### src/rtl/conv_frame_sched_pkg.sv
// -----------------------------------------------------------------------------
// conv_frame_sched_pkg
// Shared types and helpers for the convolution frame scheduler:
//   - state_e      : scheduler FSM states
//   - tag_t        : per-pixel tag {ok, row, col} carried alongside each beat
//   - OUT_DIM / FRAME_PIX : output and frame dimensions for the default build
//   - out_dim(), frame_pix(), make_tag() : helpers usable with any N / K_SIZE
// -----------------------------------------------------------------------------
package conv_frame_sched_pkg;

    typedef enum logic [1:0] {
        ST_IDLE  = 2'd0,
        ST_FETCH = 2'd1,
        ST_DRAIN = 2'd2,
        ST_DONE  = 2'd3
    } state_e;

    localparam int DEF_N     = 4;
    localparam int DEF_K     = 3;
    localparam int OUT_DIM   = DEF_N - DEF_K + 1;
    localparam int FRAME_PIX = DEF_N * DEF_N;
    localparam int COORD_W   = 16;

    // ok marks a pixel that completes a full KxK window; row/col are already
    // translated into output coordinates (meaningless when ok is low).
    typedef struct packed {
        logic               ok;
        logic [COORD_W-1:0] row;
        logic [COORD_W-1:0] col;
    } tag_t;

    localparam int TAG_W = $bits(tag_t);

    function automatic int out_dim(input int n, input int k);
        return n - k + 1;
    endfunction

    function automatic int frame_pix(input int n);
        return n * n;
    endfunction

    // Build the tag for pixel (row, col); km1 is K_SIZE-1.
    function automatic tag_t make_tag(input logic [COORD_W-1:0] row,
                                      input logic [COORD_W-1:0] col,
                                      input logic [COORD_W-1:0] km1);
        tag_t t;
        t.ok  = (row >= km1) && (col >= km1);
        t.row = row - km1;
        t.col = col - km1;
        return t;
    endfunction

endpackage

### src/rtl/conv_frame_sched_if.sv
// -----------------------------------------------------------------------------
// conv_frame_sched_if
// Bundles the scheduler's three data-side buses:
//   image buffer : rd_en_o, rd_addr_o (to RAM), mem_data_i (from RAM)
//   convolutor   : conv_en_o, conv_data_o (to datapath), conv_result_i (back)
//   result sink  : out_valid_o, out_data_o, out_row_o, out_col_o
// The master modport is the scheduler; the slave modport is its environment.
// -----------------------------------------------------------------------------
interface conv_frame_sched_if #(
    parameter int DATA_WIDTH = 16,
    parameter int ADDR_W     = 14
);
    logic                  rd_en_o;
    logic [ADDR_W-1:0]     rd_addr_o;
    logic [DATA_WIDTH-1:0] mem_data_i;
    logic                  conv_en_o;
    logic [DATA_WIDTH-1:0] conv_data_o;
    logic [DATA_WIDTH-1:0] conv_result_i;
    logic                  out_valid_o;
    logic [DATA_WIDTH-1:0] out_data_o;
    logic [15:0]           out_row_o;
    logic [15:0]           out_col_o;

    modport master (
        output rd_en_o, rd_addr_o, conv_en_o, conv_data_o,
               out_valid_o, out_data_o, out_row_o, out_col_o,
        input  mem_data_i, conv_result_i
    );

    modport slave (
        input  rd_en_o, rd_addr_o, conv_en_o, conv_data_o,
               out_valid_o, out_data_o, out_row_o, out_col_o,
        output mem_data_i, conv_result_i
    );
endinterface

### src/rtl/conv_frame_sched_tag_delay.sv
// -----------------------------------------------------------------------------
// tag_delay
// Fixed-depth shift register for a valid bit plus a WIDTH-bit payload. It
// advances every cycle (no enable), so a beat entering at cycle t leaves at
// cycle t+DEPTH.
// Ports:
//   clk, rst   : clock, synchronous active-high reset (clears all stages)
//   valid_i    : beat valid entering stage 0
//   data_i     : payload entering stage 0
//   valid_o    : valid bit of the last stage
//   data_o     : payload of the last stage
//   pending_o  : some stage other than the last still holds a valid beat
// -----------------------------------------------------------------------------
module tag_delay #(
    parameter int DEPTH = 2,
    parameter int WIDTH = 33
) (
    input  logic             clk,
    input  logic             rst,
    input  logic             valid_i,
    input  logic [WIDTH-1:0] data_i,
    output logic             valid_o,
    output logic [WIDTH-1:0] data_o,
    output logic             pending_o
);

    logic [DEPTH-1:0] valid_q;
    logic [WIDTH-1:0] data_q [DEPTH];
    logic             pending_s;

    // Shift valid and payload one stage per cycle.
    always_ff @(posedge clk) begin
        if (rst) begin
            valid_q <= '0;
            for (int i = 0; i < DEPTH; i++) begin
                data_q[i] <= '0;
            end
        end else begin
            valid_q[0] <= valid_i;
            data_q[0]  <= data_i;
            for (int i = 1; i < DEPTH; i++) begin
                valid_q[i] <= valid_q[i-1];
                data_q[i]  <= data_q[i-1];
            end
        end
    end

    // The last stage is excluded: a beat sitting there is already being
    // presented, so the scheduler may finish on the following cycle.
    always_comb begin
        pending_s = 1'b0;
        for (int i = 0; i < DEPTH - 1; i++) begin
            pending_s = pending_s | valid_q[i];
        end
    end

    assign valid_o   = valid_q[DEPTH-1];
    assign data_o    = data_q[DEPTH-1];
    assign pending_o = pending_s;

endmodule

### src/rtl/conv_frame_sched.sv
// -----------------------------------------------------------------------------
// conv_frame_sched
// Walks one N x N frame through the convolutor: issues row-major reads to the
// image buffer, forwards each returned pixel to the convolutor with an enable
// one cycle after the read, and tags every result with its output row/col.
// Results whose window is not fully inside the frame are dropped.
//
// Ports:
//   clk, rst    : clock, synchronous active-high reset (aborts a frame)
//   start_i     : frame start request, only looked at in IDLE
//   stall_i     : holds off new reads while high (FETCH only)
//   busy_o      : frame in progress (cycle after accept through done_o)
//   done_o      : one-cycle pulse, one cycle after the last result beat
//   bus         : master side of conv_frame_sched_if
//                 (image buffer read port, convolutor port, result port)
//
// Timing: a read decision made in FETCH shows up on rd_en_o/rd_addr_o the
// next cycle; data returns one cycle later together with conv_en_o, and the
// result follows RES_LAT cycles after that.
// -----------------------------------------------------------------------------
module conv_frame_sched
    import conv_frame_sched_pkg::*;
#(
    parameter int N          = 4,
    parameter int DATA_WIDTH = 16,
    parameter int K_SIZE     = 3,
    parameter int ADDR_W     = 14,
    parameter int RES_LAT    = 1
) (
    input  logic                clk,
    input  logic                rst,
    input  logic                start_i,
    input  logic                stall_i,
    output logic                busy_o,
    output logic                done_o,
    conv_frame_sched_if.master  bus
);

    localparam int                 FRAME_PIX_L = frame_pix(N);
    localparam logic [ADDR_W-1:0]  LAST_ADDR   = ADDR_W'(FRAME_PIX_L - 1);
    localparam logic [COORD_W-1:0] LAST_COL    = COORD_W'(N - 1);
    localparam logic [COORD_W-1:0] KM1         = COORD_W'(K_SIZE - 1);
    localparam int                 DLY_DEPTH   = 1 + RES_LAT;

    state_e             state_q,   state_d;
    logic [ADDR_W-1:0]  addr_q,    addr_d;
    logic [COORD_W-1:0] row_q,     row_d;
    logic [COORD_W-1:0] col_q,     col_d;
    logic               rd_en_q,   rd_en_d;
    logic [ADDR_W-1:0]  rd_addr_q, rd_addr_d;
    tag_t               tag_q,     tag_d;
    logic               conv_en_q;

    logic               dly_valid_s;
    logic [TAG_W-1:0]   dly_data_s;
    logic               dly_pending_s;
    tag_t               dly_tag_s;
    logic [DATA_WIDTH-1:0] pix_s;

    // Next-state, read issue and pixel row/col tracking.
    always_comb begin
        state_d   = state_q;
        addr_d    = addr_q;
        row_d     = row_q;
        col_d     = col_q;
        rd_en_d   = 1'b0;
        rd_addr_d = rd_addr_q;
        tag_d     = tag_q;

        case (state_q)
            ST_IDLE: begin
                if (start_i) begin
                    state_d = ST_FETCH;
                    addr_d  = '0;
                    row_d   = 16'd0;
                    col_d   = 16'd0;
                end else begin
                    state_d = ST_IDLE;
                end
            end

            ST_FETCH: begin
                if (!stall_i) begin
                    rd_en_d   = 1'b1;
                    rd_addr_d = addr_q;
                    tag_d     = make_tag(row_q, col_q, KM1);
                    addr_d    = addr_q + ADDR_W'(1);
                    if (col_q == LAST_COL) begin
                        col_d = 16'd0;
                        row_d = row_q + 16'd1;
                    end else begin
                        col_d = col_q + 16'd1;
                    end
                    if (addr_q == LAST_ADDR) begin
                        state_d = ST_DRAIN;
                    end else begin
                        state_d = ST_FETCH;
                    end
                end else begin
                    state_d = ST_FETCH;
                end
            end

            ST_DRAIN: begin
                // Finish once nothing is queued behind the beat currently on
                // the result port, so done_o lands one cycle after it.
                if (!rd_en_q && !dly_pending_s) begin
                    state_d = ST_DONE;
                end else begin
                    state_d = ST_DRAIN;
                end
            end

            ST_DONE: begin
                state_d = ST_IDLE;
            end

            default: begin
                state_d = ST_IDLE;
            end
        endcase
    end

    // State, counters and the registered read port.
    always_ff @(posedge clk) begin
        if (rst) begin
            state_q   <= ST_IDLE;
            addr_q    <= '0;
            row_q     <= 16'd0;
            col_q     <= 16'd0;
            rd_en_q   <= 1'b0;
            rd_addr_q <= '0;
            tag_q     <= '0;
            conv_en_q <= 1'b0;
        end else begin
            state_q   <= state_d;
            addr_q    <= addr_d;
            row_q     <= row_d;
            col_q     <= col_d;
            rd_en_q   <= rd_en_d;
            rd_addr_q <= rd_addr_d;
            tag_q     <= tag_d;
            conv_en_q <= rd_en_q;
        end
    end

    // One stage covers the memory read, the rest cover the datapath latency.
    tag_delay #(
        .DEPTH (DLY_DEPTH),
        .WIDTH (TAG_W)
    ) u_tag_delay (
        .clk       (clk),
        .rst       (rst),
        .valid_i   (rd_en_q),
        .data_i    (tag_q),
        .valid_o   (dly_valid_s),
        .data_o    (dly_data_s),
        .pending_o (dly_pending_s)
    );

    assign dly_tag_s = tag_t'(dly_data_s);
    assign pix_s     = bus.mem_data_i;

    assign bus.rd_en_o     = rd_en_q;
    assign bus.rd_addr_o   = rd_addr_q;
    assign bus.conv_en_o   = conv_en_q;
    assign bus.conv_data_o = pix_s;
    assign bus.out_valid_o = dly_valid_s & dly_tag_s.ok;
    assign bus.out_data_o  = bus.conv_result_i;
    assign bus.out_row_o   = dly_tag_s.row;
    assign bus.out_col_o   = dly_tag_s.col;

    assign busy_o = (state_q != ST_IDLE);
    assign done_o = (state_q == ST_DONE);

endmodule

### src/flat_wrapper.sv
// flat-port wrapper written by rule: the top's interface ports become plain ports
module conv_frame_sched_flat import conv_frame_sched_pkg::*;
#(
    parameter int N          = 4,
    parameter int DATA_WIDTH = 16,
    parameter int K_SIZE     = 3,
    parameter int ADDR_W     = 14,
    parameter int RES_LAT    = 1
)
  (clk, rst, start_i, stall_i, busy_o, done_o, bus_rd_en_o, bus_rd_addr_o, bus_conv_en_o, bus_conv_data_o, bus_out_valid_o, bus_out_data_o, bus_out_row_o, bus_out_col_o, bus_mem_data_i, bus_conv_result_i);
  conv_frame_sched_if #(.DATA_WIDTH(DATA_WIDTH), .ADDR_W(ADDR_W)) bus_i ();
  input  logic clk;
  input  logic rst;
  input  logic start_i;
  input  logic stall_i;
  output logic busy_o;
  output logic done_o;
  output wire logic [$bits(bus_i.rd_en_o)-1:0] bus_rd_en_o;
  output wire logic [$bits(bus_i.rd_addr_o)-1:0] bus_rd_addr_o;
  output wire logic [$bits(bus_i.conv_en_o)-1:0] bus_conv_en_o;
  output wire logic [$bits(bus_i.conv_data_o)-1:0] bus_conv_data_o;
  output wire logic [$bits(bus_i.out_valid_o)-1:0] bus_out_valid_o;
  output wire logic [$bits(bus_i.out_data_o)-1:0] bus_out_data_o;
  output wire logic [$bits(bus_i.out_row_o)-1:0] bus_out_row_o;
  output wire logic [$bits(bus_i.out_col_o)-1:0] bus_out_col_o;
  input wire logic [$bits(bus_i.mem_data_i)-1:0] bus_mem_data_i;
  input wire logic [$bits(bus_i.conv_result_i)-1:0] bus_conv_result_i;
  assign bus_rd_en_o = bus_i.rd_en_o;
  assign bus_rd_addr_o = bus_i.rd_addr_o;
  assign bus_conv_en_o = bus_i.conv_en_o;
  assign bus_conv_data_o = bus_i.conv_data_o;
  assign bus_out_valid_o = bus_i.out_valid_o;
  assign bus_out_data_o = bus_i.out_data_o;
  assign bus_out_row_o = bus_i.out_row_o;
  assign bus_out_col_o = bus_i.out_col_o;
  assign bus_i.mem_data_i = bus_mem_data_i;
  assign bus_i.conv_result_i = bus_conv_result_i;
  conv_frame_sched #(.N(N), .DATA_WIDTH(DATA_WIDTH), .K_SIZE(K_SIZE), .ADDR_W(ADDR_W), .RES_LAT(RES_LAT)) u_core (.clk(clk), .rst(rst), .start_i(start_i), .stall_i(stall_i), .busy_o(busy_o), .done_o(done_o), .bus(bus_i));
endmodule
### config.mk
export PLATFORM = asap7
export DESIGN_NAME = conv_frame_sched_flat
export DESIGN_NICKNAME = d
export VERILOG_FILES = /design/src/rtl/conv_frame_sched_pkg.sv /design/src/rtl/conv_frame_sched_if.sv /design/src/rtl/conv_frame_sched_tag_delay.sv /design/src/rtl/conv_frame_sched.sv /design/src/flat_wrapper.sv
export SDC_FILE = /design/constraint.sdc
export NUM_CORES = 1
export LEC_CHECK = 0
export CORE_MARGIN = 1.2
export CORE_UTILIZATION = 45
export CORNER = BC
export DETAILED_ROUTE_END_ITERATION = 10
export DONT_BUFFER_PORTS = 1
export PLACE_DENSITY = 0.69
export SLEW_MARGIN = 25
export SYNTH_ARGS = -nofsm -noshare
export SYNTH_HDL_FRONTEND = slang
export SYNTH_HIERARCHICAL = 1
export SYNTH_MINIMUM_KEEP_SIZE = 0
export SYNTH_SLANG_ARGS = --single-unit
export TNS_END_PERCENT = 30
### constraint.sdc
# times in ps, capacitances in fF
create_clock -name clk -period 270 [get_ports clk]
set_clock_uncertainty 10 [all_clocks]
set_input_delay 13.5 -clock clk [delete_from_list [all_inputs] [get_ports clk]]
set_output_delay 13.5 -clock clk [all_outputs]
set_load 10 [all_outputs]
==> results.md, run 1 <==
* Global-route wire length before repair at 2370 um
* Maximum clock path buffer count at 2
* Minimum period implied by the final worst setup slack at 242 ps
* Slew @ Worst Pin at 102 ps
* Fraction of the yosys area taken by sequential cells at 44.6%
* Routed length per placed instance at 1.65 um
* Total Neg Setup Slack at 0 ps
* Largest net degree at the start of global routing at 54
* DRT Wirelength at 1430 um
* Boundary pin count at 119
* Area fraction in and, or, nand and nor cells after synthesis at 24.9%
* Largest cells by area after synthesis: DFFHQNx1, BUFx2, NOR2x1, INVx1, AND2x4
* Int Power at 1.56 mW
* Dominant combinational cell family by area after synthesis: simple AND/OR/NAND/NOR gates
* Violations in the final reports: hold timing
* Area growth from synthesis to layout at 2.82%
* Slowest cell on the critical path: DFFHQNx1
* Count of buffering cells on the critical path with inverters included at 2
* Cell count after synthesis at 801
* Switching part of the total power at 24.2%
* Number of global-route vias before repair at 5,014
* Cell area after synthesis at 108 um2
* Capturing point of the worst reg2reg path: u_core/tag_q[32]$_SDFFE_PP0P_
* Static Leak at 71.9 nW
* Routed vias at 5,660
* Initial detailed-routing violation count at 138
* Total half-perimeter wirelength after legalization and detailed placement at 1000 um
* Pre-Repair DR Iteration Count at 2
* Post-route fraction of the period consumed by the critical path at 89.7%
* Startpoint kind of the worst setup timing path: flip-flop
* Fraction of synthesized cell area in xor and xnor cells at 3.72%
* Number of sinks on the clock net at 165
* Total number of H-tree levels at 4
* Worst max-slew margin expressed relative to the limit at 68.1%
* TritonCTS Buffers at 17
* Starting density of the core at 46.2%
* Count of antenna diodes in the layout at 0
* Worst setup path end: u_core/tag_q[32]$_SDFFE_PP0P_
* Register-to-register setup slack at 28 ps
* Routability-driven placement congestion ratio at 0.544
* Library cell with the largest summed area after synthesis: DFFHQNx1
* Final setup violation count at 0
* Launch instance of the worst register-to-register path: u_core/state_q[1]$_SDFF_PP0_
* Crit path from: u_core/state_q[1]$_SDFF_PP0_
* Setup Slack @ Placement at 39.8 ps
* Top-area cell type share of the netlist area at 44.6%
* Slew Viols, Final at 0
* Top achievable clock speed at 4130 MHz
* Number of cells on the worst reg-to-reg path at 6
* Power share of the sequential group at 47.4%
* Root buffer cell: BUFx4
* Cells traversed along the worst timing path: INVx2 -> OR3x1 -> BUFx3 -> AO21x1 -> OA21x2 -> AOI211x1
* Row cnt at 56
* Clock network fraction of total power at 44.7%
* WP depth at 6
* Crit path capture type: flip-flop
* Result of the run: finished with violations
* Compound-gate portion of the synthesized area at 12.8%
* Required time at the endpoint of the critical path at 303 ps
* Net Count, Synth at 837
* Crit path kind: reg -> reg
* TritonCTS clock tree: done
* Final number of hold-violating endpoints at 1
* Path category of the worst min-delay check: in -> reg
* Overall power of the completed layout at 2.06 mW
* Count of nets after finishing at 776
* Cell Pwr Density at 18,600 mW/mm2
* Async set-or-reset flop fraction in the synthesized netlist at 0%
* Predominant post-synthesis flop cell: DFFHQNx1
* Delay-heaviest family, CP: flip-flops
* Distinct cell type count after synthesis at 39
* Average size of a mapped cell at 0.135 um2
* Die outline height at 17.9 um
* RSZ-0062 raised after global routing: no
* Horiz. Die Dim at 17.9 um
* CTS clock-pin slew for the worst setup and hold paths at 14 ps
* Total global-route track usage at 5.50%
* Worst vdd ir at 7.76 mV
* Maximum fanout encountered on the critical timing path at 35
* Fraction of the mapped netlist area in adder cells at 0%
* Share of final-layout standard cells stronger than drive strength 1 at 32.0%
* Maximum single-stage delay on the critical path at 61 ps
* Area of the core region at 234 um2
* Smallest hold slack at -0.568 ps
* Number of design rule violations left after detail routing at 0
* Die Area at 320 um2
* Number of storage elements in the synthesis netlist at 165
* Grt total ovfl at 0
* Latest clock arrival within the worst-skew pair at 70 ps
* Via count normalized by instance count at 6.55
* Count of buffers inserted at the top-level ports at 0
* Power spent charging and discharging nets at 0.499 mW
* DRT antenna net count at 0
* Post-CTS sizing at 0
* Yosys warnings at 34
* Logic pwr share at 7.9%
* Max-cap viol count at 0
* Worst Setup Slack, final at 27.8 ps
* Arrival time reported for the critical path endpoint at 275 ps
[state kept, by name, indices dropped and copies added, names as in the netlist, 2 cells and up]
name	count
u_core/addr_q	14
u_core/bus.rd_addr_o	14
u_core/col_q	16
u_core/row_q	16
u_core/state_q	2
u_core/tag_q	33
u_core/u_tag_delay/data_q	66
u_core/u_tag_delay/valid_q	2
[worst reg2reg max path, stage by stage (launching register included)]
cell,delay [ps]
DFFHQNx1,61
INVx2,19
OR3x1,23
BUFx3,23
AO21x1,54
OA21x2,15
AOI211x1,10
[timing repair]
item,CTS,global route
hold buffers,9,6
endpoints found under the hold margin,122,43
setup buffers,0,0
[power groups by stage]
stage / Sequential, mW / Combinational, mW / Clock (mW)
6_report: 0.977 / 0.163 / 0.922
5_1_grt: 0.978 / 0.171 / 0.959
4_1_cts: 0.978 / 0.160 / 0.927
3_5_place_dp: 1.01 / 0.147 / 0
3_3_place_gp: 1.01 / 0.147 / 0
2_1_floorplan: 1.01 / 0.206 / 0
[cells in the final DEF (no fill, tap or decap), drive strengths merged, types with 21 or more instances in the layout]
cell type  Yosys  final
DFFHQN       165    165
INV          108    115
BUF          120     62
AND2          61     61
NOR2          55     55
OA211         37     37
AND3          34     34
NAND2         33     33
OR3           33     33
OA21          21     21
[logic make-up after synthesis]
kind of cell           Yosys count
flip-flops                     165
AO/OA/AOI/OAI                  116
XOR/XNOR                        25
buffers and inverters          228
AND/OR/NAND/NOR                267
[how the worst min path moves through the flow]
stage | start | end | slack (ps) | depth (start not counted)
6_report | stall_i | u_core/bus.rd_en_o$_SDFF_PP0_ | -0.6 | 5
3_3_place_gp | rst | u_core/u_tag_delay/data_q[0][50]$_SDFF_PP0_ | 5 | 1
2_1_floorplan | rst | u_core/u_tag_delay/data_q[0][33]$_SDFF_PP0_ | 13 | 2
5_1_grt | stall_i | u_core/bus.rd_en_o$_SDFF_PP0_ | 3 | 5
4_1_cts | start_i | u_core/col_q[1]$_SDFFE_PP0P_ | 0.5 | 5
3_5_place_dp | rst | u_core/u_tag_delay/data_q[0][50]$_SDFF_PP0_ | 5 | 1
[metrics by stage]
stage / instances / hold WS (ps) / util, % / cell area [um2]
after detailed placement: 816 / 5.20 / 44.1 / 103
final: 864 / -0.568 / 47.5 / 111
after global routing: 864 / 2.67 / 47.5 / 111
after global placement: 816 / 5.05 / 44.1 / 103
after CTS: 856 / 0.526 / 47.1 / 110
after floorplan: 801 / 13.2 / - / 108
[cell usage after synthesis (13+ instances only)]
master	count
OR4x1	16
NOR2x1	55
OR3x1	32
OA21x2	21
BUFx2	98
OAI21x1	16
NAND2x1	33
OA211x2	37
AND2x2	31
AND2x4	30
AND3x1	31
INVx1	106
XNOR2x2	13
DFFHQNx1	165
[area by class of cell]
type / count / area (um2)
clock buffer: 22 / 4.87
multi-input combinational: 408 / 44.6
inverter: 108 / 4.88
fill: 1047 / 123
clock inverter: 9 / 1.34
sequential: 165 / 48.1
tap: 112 / 3.27
timing repair buffer: 40 / 3.86
[metal layers]
metal	track usage (%)	part of all wire [%]	wire length (um)
M6	0.0579	0	0
M5	1.51	2.5	36
M7	0	0	0
M3	10.2	45	642
M4	2.18	7.9	112
M2	13.1	44	633
No activity file was read; power rests on OpenSTA's default activity.
==> run 2: changes to the inputs <==
Settings changed: CORE_UTILIZATION 45 to 50, PLACE_DENSITY 0.69 to 0.75, SLEW_MARGIN 25 to unset.
==> run 2 against run 1 <==
- the run now ends clean
- hold slack better by 7.6 ps
- via count is 2.8% higher
- cell count down 2.5%
- utilization grew 4.6 points
- critical path depth unchanged
- global-route usage increased by 0.97 points
- clock power grew 1%
- wire length up 6.9%
- power is 0.46% higher
==> results.md, run 2 (same netlist as run 1, synthesis figures left out) <==
* Result of the run: completed
* Routed vias at 5,820
* Number of global-route vias before repair at 5,328
* Final number of hold-violating endpoints at 0
* Cells traversed along the worst timing path: AND3x1 -> AND5x2 -> OAI21x1 -> BUFx3 -> OR3x1 -> AOI21x1
* Total number of H-tree levels at 4
* RSZ-0062 raised after global routing: no
* Slowest cell on the critical path: DFFHQNx1
* Via count normalized by instance count at 6.91
* Worst max-slew margin expressed relative to the limit at 25.4%
* Reg with most FFs: u_core/u_tag_delay/data_q
* Row cnt at 53
* Starting density of the core at 51.5%
* Total Neg Setup Slack at 0 ps
* Root buffer cell: BUFx4
* Boundary pin count at 119
* Total half-perimeter wirelength after legalization and detailed placement at 1070 um
* Minimum period implied by the final worst setup slack at 238 ps
* Number of buffers added for setup after CTS at 0
* Flip-flop count of the largest register, all copies and words added at 66
* Most used cells in the layout excluding fill and tap cells: DFFHQNx1, INVx1, NOR2x1
* DRT Wirelength at 1520 um
* Post-route fraction of the period consumed by the critical path at 88.0%
* Crit path capture type: flip-flop
* DRT antenna net count at 0
* Max-cap viol count at 0
* Die Area at 292 um2
* Cell Pwr Density at 19,000 mW/mm2
* Path category of the worst min-delay check: in -> reg
* Crit path from: u_core/col_q[4]$_SDFFE_PP0P_
* Die outline height at 17.1 um
* Count of buffers inserted at the top-level ports at 0
* Routability-driven placement congestion ratio at 0.562
* Leading cell type in the layout, fill and taps excluded: DFFHQNx1
* Startpoint kind of the worst setup timing path: flip-flop
* Share of final-layout standard cells stronger than drive strength 1 at 30.6%
* Layout Utilization at 52.1%
* Overall power of the completed layout at 2.07 mW
* Required time at the endpoint of the critical path at 311 ps
* Number of design rule violations left after detail routing at 0
* Post-CTS sizing at 0
* CTS clock-pin slew for the worst setup and hold paths at 13 ps
* Area growth from synthesis to layout at 1.14%
* Horiz. Die Dim at 17.1 um
* Count of nets after finishing at 760
* Launch instance of the worst min-delay path: stall_i
* Maximum fanout encountered on the critical timing path at 23
* TritonCTS clock tree: done
* Slew Viols, Final at 0
* Static Leak at 69.8 nW
* Slew @ Worst Pin at 239 ps
* Pre-Repair DR Iteration Count at 4
* Largest registers: u_core/u_tag_delay/data_q (66), u_core/tag_q (33)
* Arrival time reported for the critical path endpoint at 278 ps
* Launch instance of the worst register-to-register path: u_core/col_q[4]$_SDFFE_PP0P_
* Area of the core region at 209 um2
* Highest metal used: M6
* Initial detailed-routing violation count at 182
* M2 layer wirelength in the final routing at 607 um
* Final setup violation count at 0
* Worst vdd ir at 7.13 mV
* Top achievable clock speed at 4210 MHz
* Largest net degree at the start of global routing at 54
* M3 WL at 738 um
* Routed length per placed instance at 1.81 um
* Hold-fix buffers, CTS at 8
* Maximum clock path buffer count at 2
* TritonCTS Buffers at 17
* Grt total ovfl at 0
* Wire length on M4 at 134 um
* Latest clock arrival within the worst-skew pair at 64 ps
* Crit path kind: reg -> reg
* Maximum single-stage delay on the critical path at 64 ps
* Number of sinks on the clock net at 165
* Count of antenna diodes in the layout at 0
* Global-route wire length before repair at 2490 um
* Total global-route track usage at 6.48%
[run 2: cell types whose count changed in the layout (fill, tap and decap cells not counted), sizes merged]
cell	previous run	this run
BUF	62	46
[run 2: routing by layer]
layer	vias up	track usage, %
M7	-	0
M6	0	0.174
M5	12	1.58
M4	90	2.24
M3	291	13.1
M2	3052	14.5
M1	2375	-
[run 2: path summary, 6_finish.rpt]
| path | endpoint | slack, ps | cells after the start |
|---|---|---|---|
| min reg2reg | u_core/u_tag_delay/data_q[0][43]$_SDFF_PP0_ | 20 | 1 |
| max reg2reg | u_core/row_q[8]$_SDFFE_PP0P_ | 32 | 6 |
| max | u_core/row_q[8]$_SDFFE_PP0P_ | 32 | 6 |
| min | u_core/bus.rd_en_o$_SDFF_PP0_ | 7 | 5 |
[run 2: cell type report]
cell class | instances | area, um2
Timing Repair Buffer | 24 | 2.08
Sequential cell | 165 | 48.1
Tap cell | 106 | 3.09
Clock inverter | 9 | 1.31
Inverter | 108 | 4.88
Fill cell | 943 | 100
Clock buffer | 22 | 5.03
Multi-Input combinational cell | 408 | 44.6
[run 2: metrics by stage]
step | setup WS [ps] | cells | hold WS (ps) | instance area (um2)
after global placement | 42.3 | 802 | 5.75 | 102
after global routing | 23.2 | 842 | 5.11 | 109
after floorplan | 47.4 | 801 | 13.2 | 108
final | 32.4 | 842 | 7.01 | 109
after CTS | 31.1 | 841 | 0.0847 | 109
after detailed placement | 34.5 | 802 | 6.26 | 102
[run 2: power breakdown]
group          internal, mW  switching, mW
clock network         0.556          0.378
registers             0.965         0.0138
logic                0.0551          0.104
[run 2: critical path: cells and delay by family (launching register included)]
| family | cells | cell delay (ps) |
|---|---|---|
| AO/OA/AOI/OAI | 2 | 19 |
| buffers and inverters | 1 | 29 |
| flip-flops | 1 | 64 |
| AND/OR/NAND/NOR | 3 | 95 |
==> run 3: changes to the inputs <==
--- a/config.mk
+++ b/config.mk
@@ -6,10 +6,11 @@
 export NUM_CORES = 1
 export LEC_CHECK = 0
+export BUFFER_PORTS_ARGS = -buffer_cell BUFx4_ASAP7_75t_R
 export CORE_MARGIN = 1.2
 export CORE_UTILIZATION = 50
 export CORNER = BC
 export DETAILED_ROUTE_END_ITERATION = 10
-export DONT_BUFFER_PORTS = 1
-export PLACE_DENSITY = 0.75
+export PLACE_DENSITY = 0.8
+export SETUP_SLACK_MARGIN = 30.0
 export SYNTH_ARGS = -nofsm -noshare
 export SYNTH_HDL_FRONTEND = slang
==> constraint.sdc (replaced) <==
# times in ps, capacitances in fF
create_clock -name clk -period 270 [get_ports clk]
set_clock_uncertainty 10 [all_clocks]
set_input_delay 40.5 -clock clk [delete_from_list [all_inputs] [get_ports clk]]
set_output_delay 40.5 -clock clk [all_outputs]
set_load 10 [all_outputs]
==> run 3 against run 2 <==
- clock power up 0.7%
- critical path depth is the same
- global-route usage fell by 0.25 points
- first-iteration DRC count decreased by 31%
- maximum frequency grew 1.4%
- combinational power grew 8%
- design area rose by 4.6%
- non-clock buffer count is 46 higher
- register-to-register slack better by 3 ps
- largest cell class unchanged
==> results.md, run 3 (same netlist as run 1, synthesis figures left out) <==
* Result of the run: completed
* M2 layer wirelength in the final routing at 567 um
* Hold-fix buffers, CTS at 1
* Total Neg Setup Slack at 0 ps
* Most used cells in the layout excluding fill and tap cells: DFFHQNx1, INVx1, BUFx4, NOR2x1, OA211x2
* Count of antenna diodes in the layout at 0
* Post-CTS sizing at 0
* Cells traversed along the worst timing path: AND4x1 -> AND5x2 -> OAI21x1 -> BUFx3 -> OA211x2 -> AO21x2
* Total number of H-tree levels at 4
* Area of the core region at 209 um2
* Post-route fraction of the period consumed by the critical path at 86.8%
* Row cnt at 53
* Routed vias at 5,842
* Startpoint kind of the worst setup timing path: flip-flop
* Largest registers: u_core/u_tag_delay/data_q (66), u_core/tag_q (33)
* Launch instance of the worst register-to-register path: u_core/col_q[9]$_SDFFE_PP0P_
* Arrival time reported for the critical path endpoint at 281 ps
* Worst vdd ir at 6.34 mV
* Switching part of the total power at 23.6%
* M3 WL at 678 um
* Routed length per placed instance at 1.61 um
* Required time at the endpoint of the critical path at 316 ps
* Slew Viols, Final at 0
* Highest metal used: M6
* Number of cells on the worst hold path at 3
* Clock network fraction of total power at 45.0%
* Total global-route track usage at 6.22%
* Count of buffers inserted at the top-level ports at 54
* Top achievable clock speed at 4270 MHz
* Cell Pwr Density at 18,300 mW/mm2
* Final number of hold-violating endpoints at 0
* Power share of the sequential group at 46.8%
* Count of nets after finishing at 806
* Number of global-route vias before repair at 5,310
* Latest clock arrival within the worst-skew pair at 66 ps
* Wire length on M4 at 132 um
* Area growth from synthesis to layout at 5.74%
* DRT antenna net count at 0
* Flip-flop count of the largest register, all copies and words added at 66
* Static Leak at 74.7 nW
* Max-cap viol count at 0
* Launch instance of the worst min-delay path: rst
* Grt total ovfl at 0
* Largest net degree at the start of global routing at 49
* Global-route wire length before repair at 2350 um
* Layout Utilization at 54.5%
* Crit path from: u_core/col_q[9]$_SDFFE_PP0P_
* Register-to-register setup slack at 36 ps
* Boundary pin count at 119
* Routability-driven placement congestion ratio at 0.546
* Capturing point of the worst reg2reg path: u_core/row_q[14]$_SDFFE_PP0P_
* Power spent charging and discharging nets at 0.495 mW
* Total half-perimeter wirelength after legalization and detailed placement at 1010 um
* Maximum single-stage delay on the critical path at 53 ps
* Delay-heaviest family, CP: simple AND/OR/NAND/NOR gates
* TritonCTS clock tree: done
* Count of buffering cells on the critical path with inverters included at 1
* Number of sinks on the clock net at 165
* Maximum clock path buffer count at 2
* Final setup violation count at 0
* Leading cell type in the layout, fill and taps excluded: DFFHQNx1
* Worst max-slew margin expressed relative to the limit at 68.5%
* Crit path kind: reg -> reg
* Die Area at 292 um2
* Number of non-filler instances in the completed layout at 889
* Initial detailed-routing violation count at 125
* Share of final-layout standard cells stronger than drive strength 1 at 34.7%
* Slew @ Worst Pin at 101 ps
* Crit path capture type: flip-flop
* Slowest cell on the critical path: DFFHQNx1
* TritonCTS Buffers at 17
* Via count normalized by instance count at 6.57
* Pre-Repair DR Iteration Count at 4
* Reg with most FFs: u_core/u_tag_delay/data_q
* RSZ-0062 raised after global routing: no
* Smallest hold slack at 7.63 ps
* Root buffer cell: BUFx4
* DRT Wirelength at 1430 um
* Placed cell areas at 108 um2
* CTS clock-pin slew for the worst setup and hold paths at 14 ps
* Die outline height at 17.1 um
* Number of filler instances in the final layout at 971
* Horiz. Die Dim at 17.1 um
* Logic pwr share at 8.2%
* Path category of the worst min-delay check: in -> reg
* Maximum fanout encountered on the critical timing path at 23
* Hold worst-path end: u_core/u_tag_delay/data_q[0][58]$_SDFF_PP0_
* Int Power at 1.60 mW
* Number of design rule violations left after detail routing at 0
* Number of cells on the worst reg-to-reg path at 6
* Starting density of the core at 51.5%
* Minimum period implied by the final worst setup slack at 234 ps
* Layout Cell Area excl Fill at 114 um2
* Placed cell count at 856
* Number of buffers added for setup after CTS at 0
run 3: power groups by stage:
stage | Sequential [mW] | Combinational (mW) | Clock (mW)
global placement | 1.01 | 0.171 | 0
floorplan | 1.01 | 0.206 | 0
CTS | 0.979 | 0.173 | 0.948
finish | 0.978 | 0.172 | 0.941
detailed placement | 1.01 | 0.172 | 0
global route | 0.979 | 0.180 | 0.979
run 3: how the worst max path moves through the flow:
stage	endpoint	slack, ps	cells after the start
after floorplan	u_core/addr_q[9]$_SDFFE_PP0P_	47	5
after global placement	u_core/addr_q[9]$_SDFFE_PP0P_	42	5
after detailed placement	u_core/addr_q[13]$_SDFFE_PP0P_	39	5
after CTS	u_core/addr_q[9]$_SDFFE_PP0P_	43	5
after global routing	u_core/row_q[8]$_SDFFE_PP0P_	32	6
final	u_core/row_q[14]$_SDFFE_PP0P_	36	6
run 3: layout make-up:
class / instances / area [um2] / area share (%)
Timing Repair Buffer: 70 / 6.95 / 6.09
Inverter: 108 / 4.88 / 4.28
Clock buffer: 24 / 5.18 / 4.54
Multi-Input combinational cell: 408 / 44.6 / 39.1
Clock inverter: 8 / 1.27 / 1.11
Sequential cell: 165 / 48.1 / 42.2
Tap cell: 106 / 3.09 / 2.71
run 3: per-layer routing:
layer / GRT usage [%] / vias to the layer above
M1: - / 2468
M2: 13.5 / 3007
M3: 12.0 / 251
M4: 2.64 / 108
M5: 2.22 / 8
M6: 0.109 / 0
M7: 0 / -
run 3: per-stage QoR:
step	power (mW)	setup slack, ps
finish	2.09	35.7
global route	2.14	31.7
CTS	2.10	43.3
detailed placement	1.18	39.0
global placement	1.18	42.2
floorplan	1.21	47.4
run 3: worst min-delay path, cell delays in order:
cell and delay, ps:
BUFx2 10, BUFx4 28, NOR2x1 11
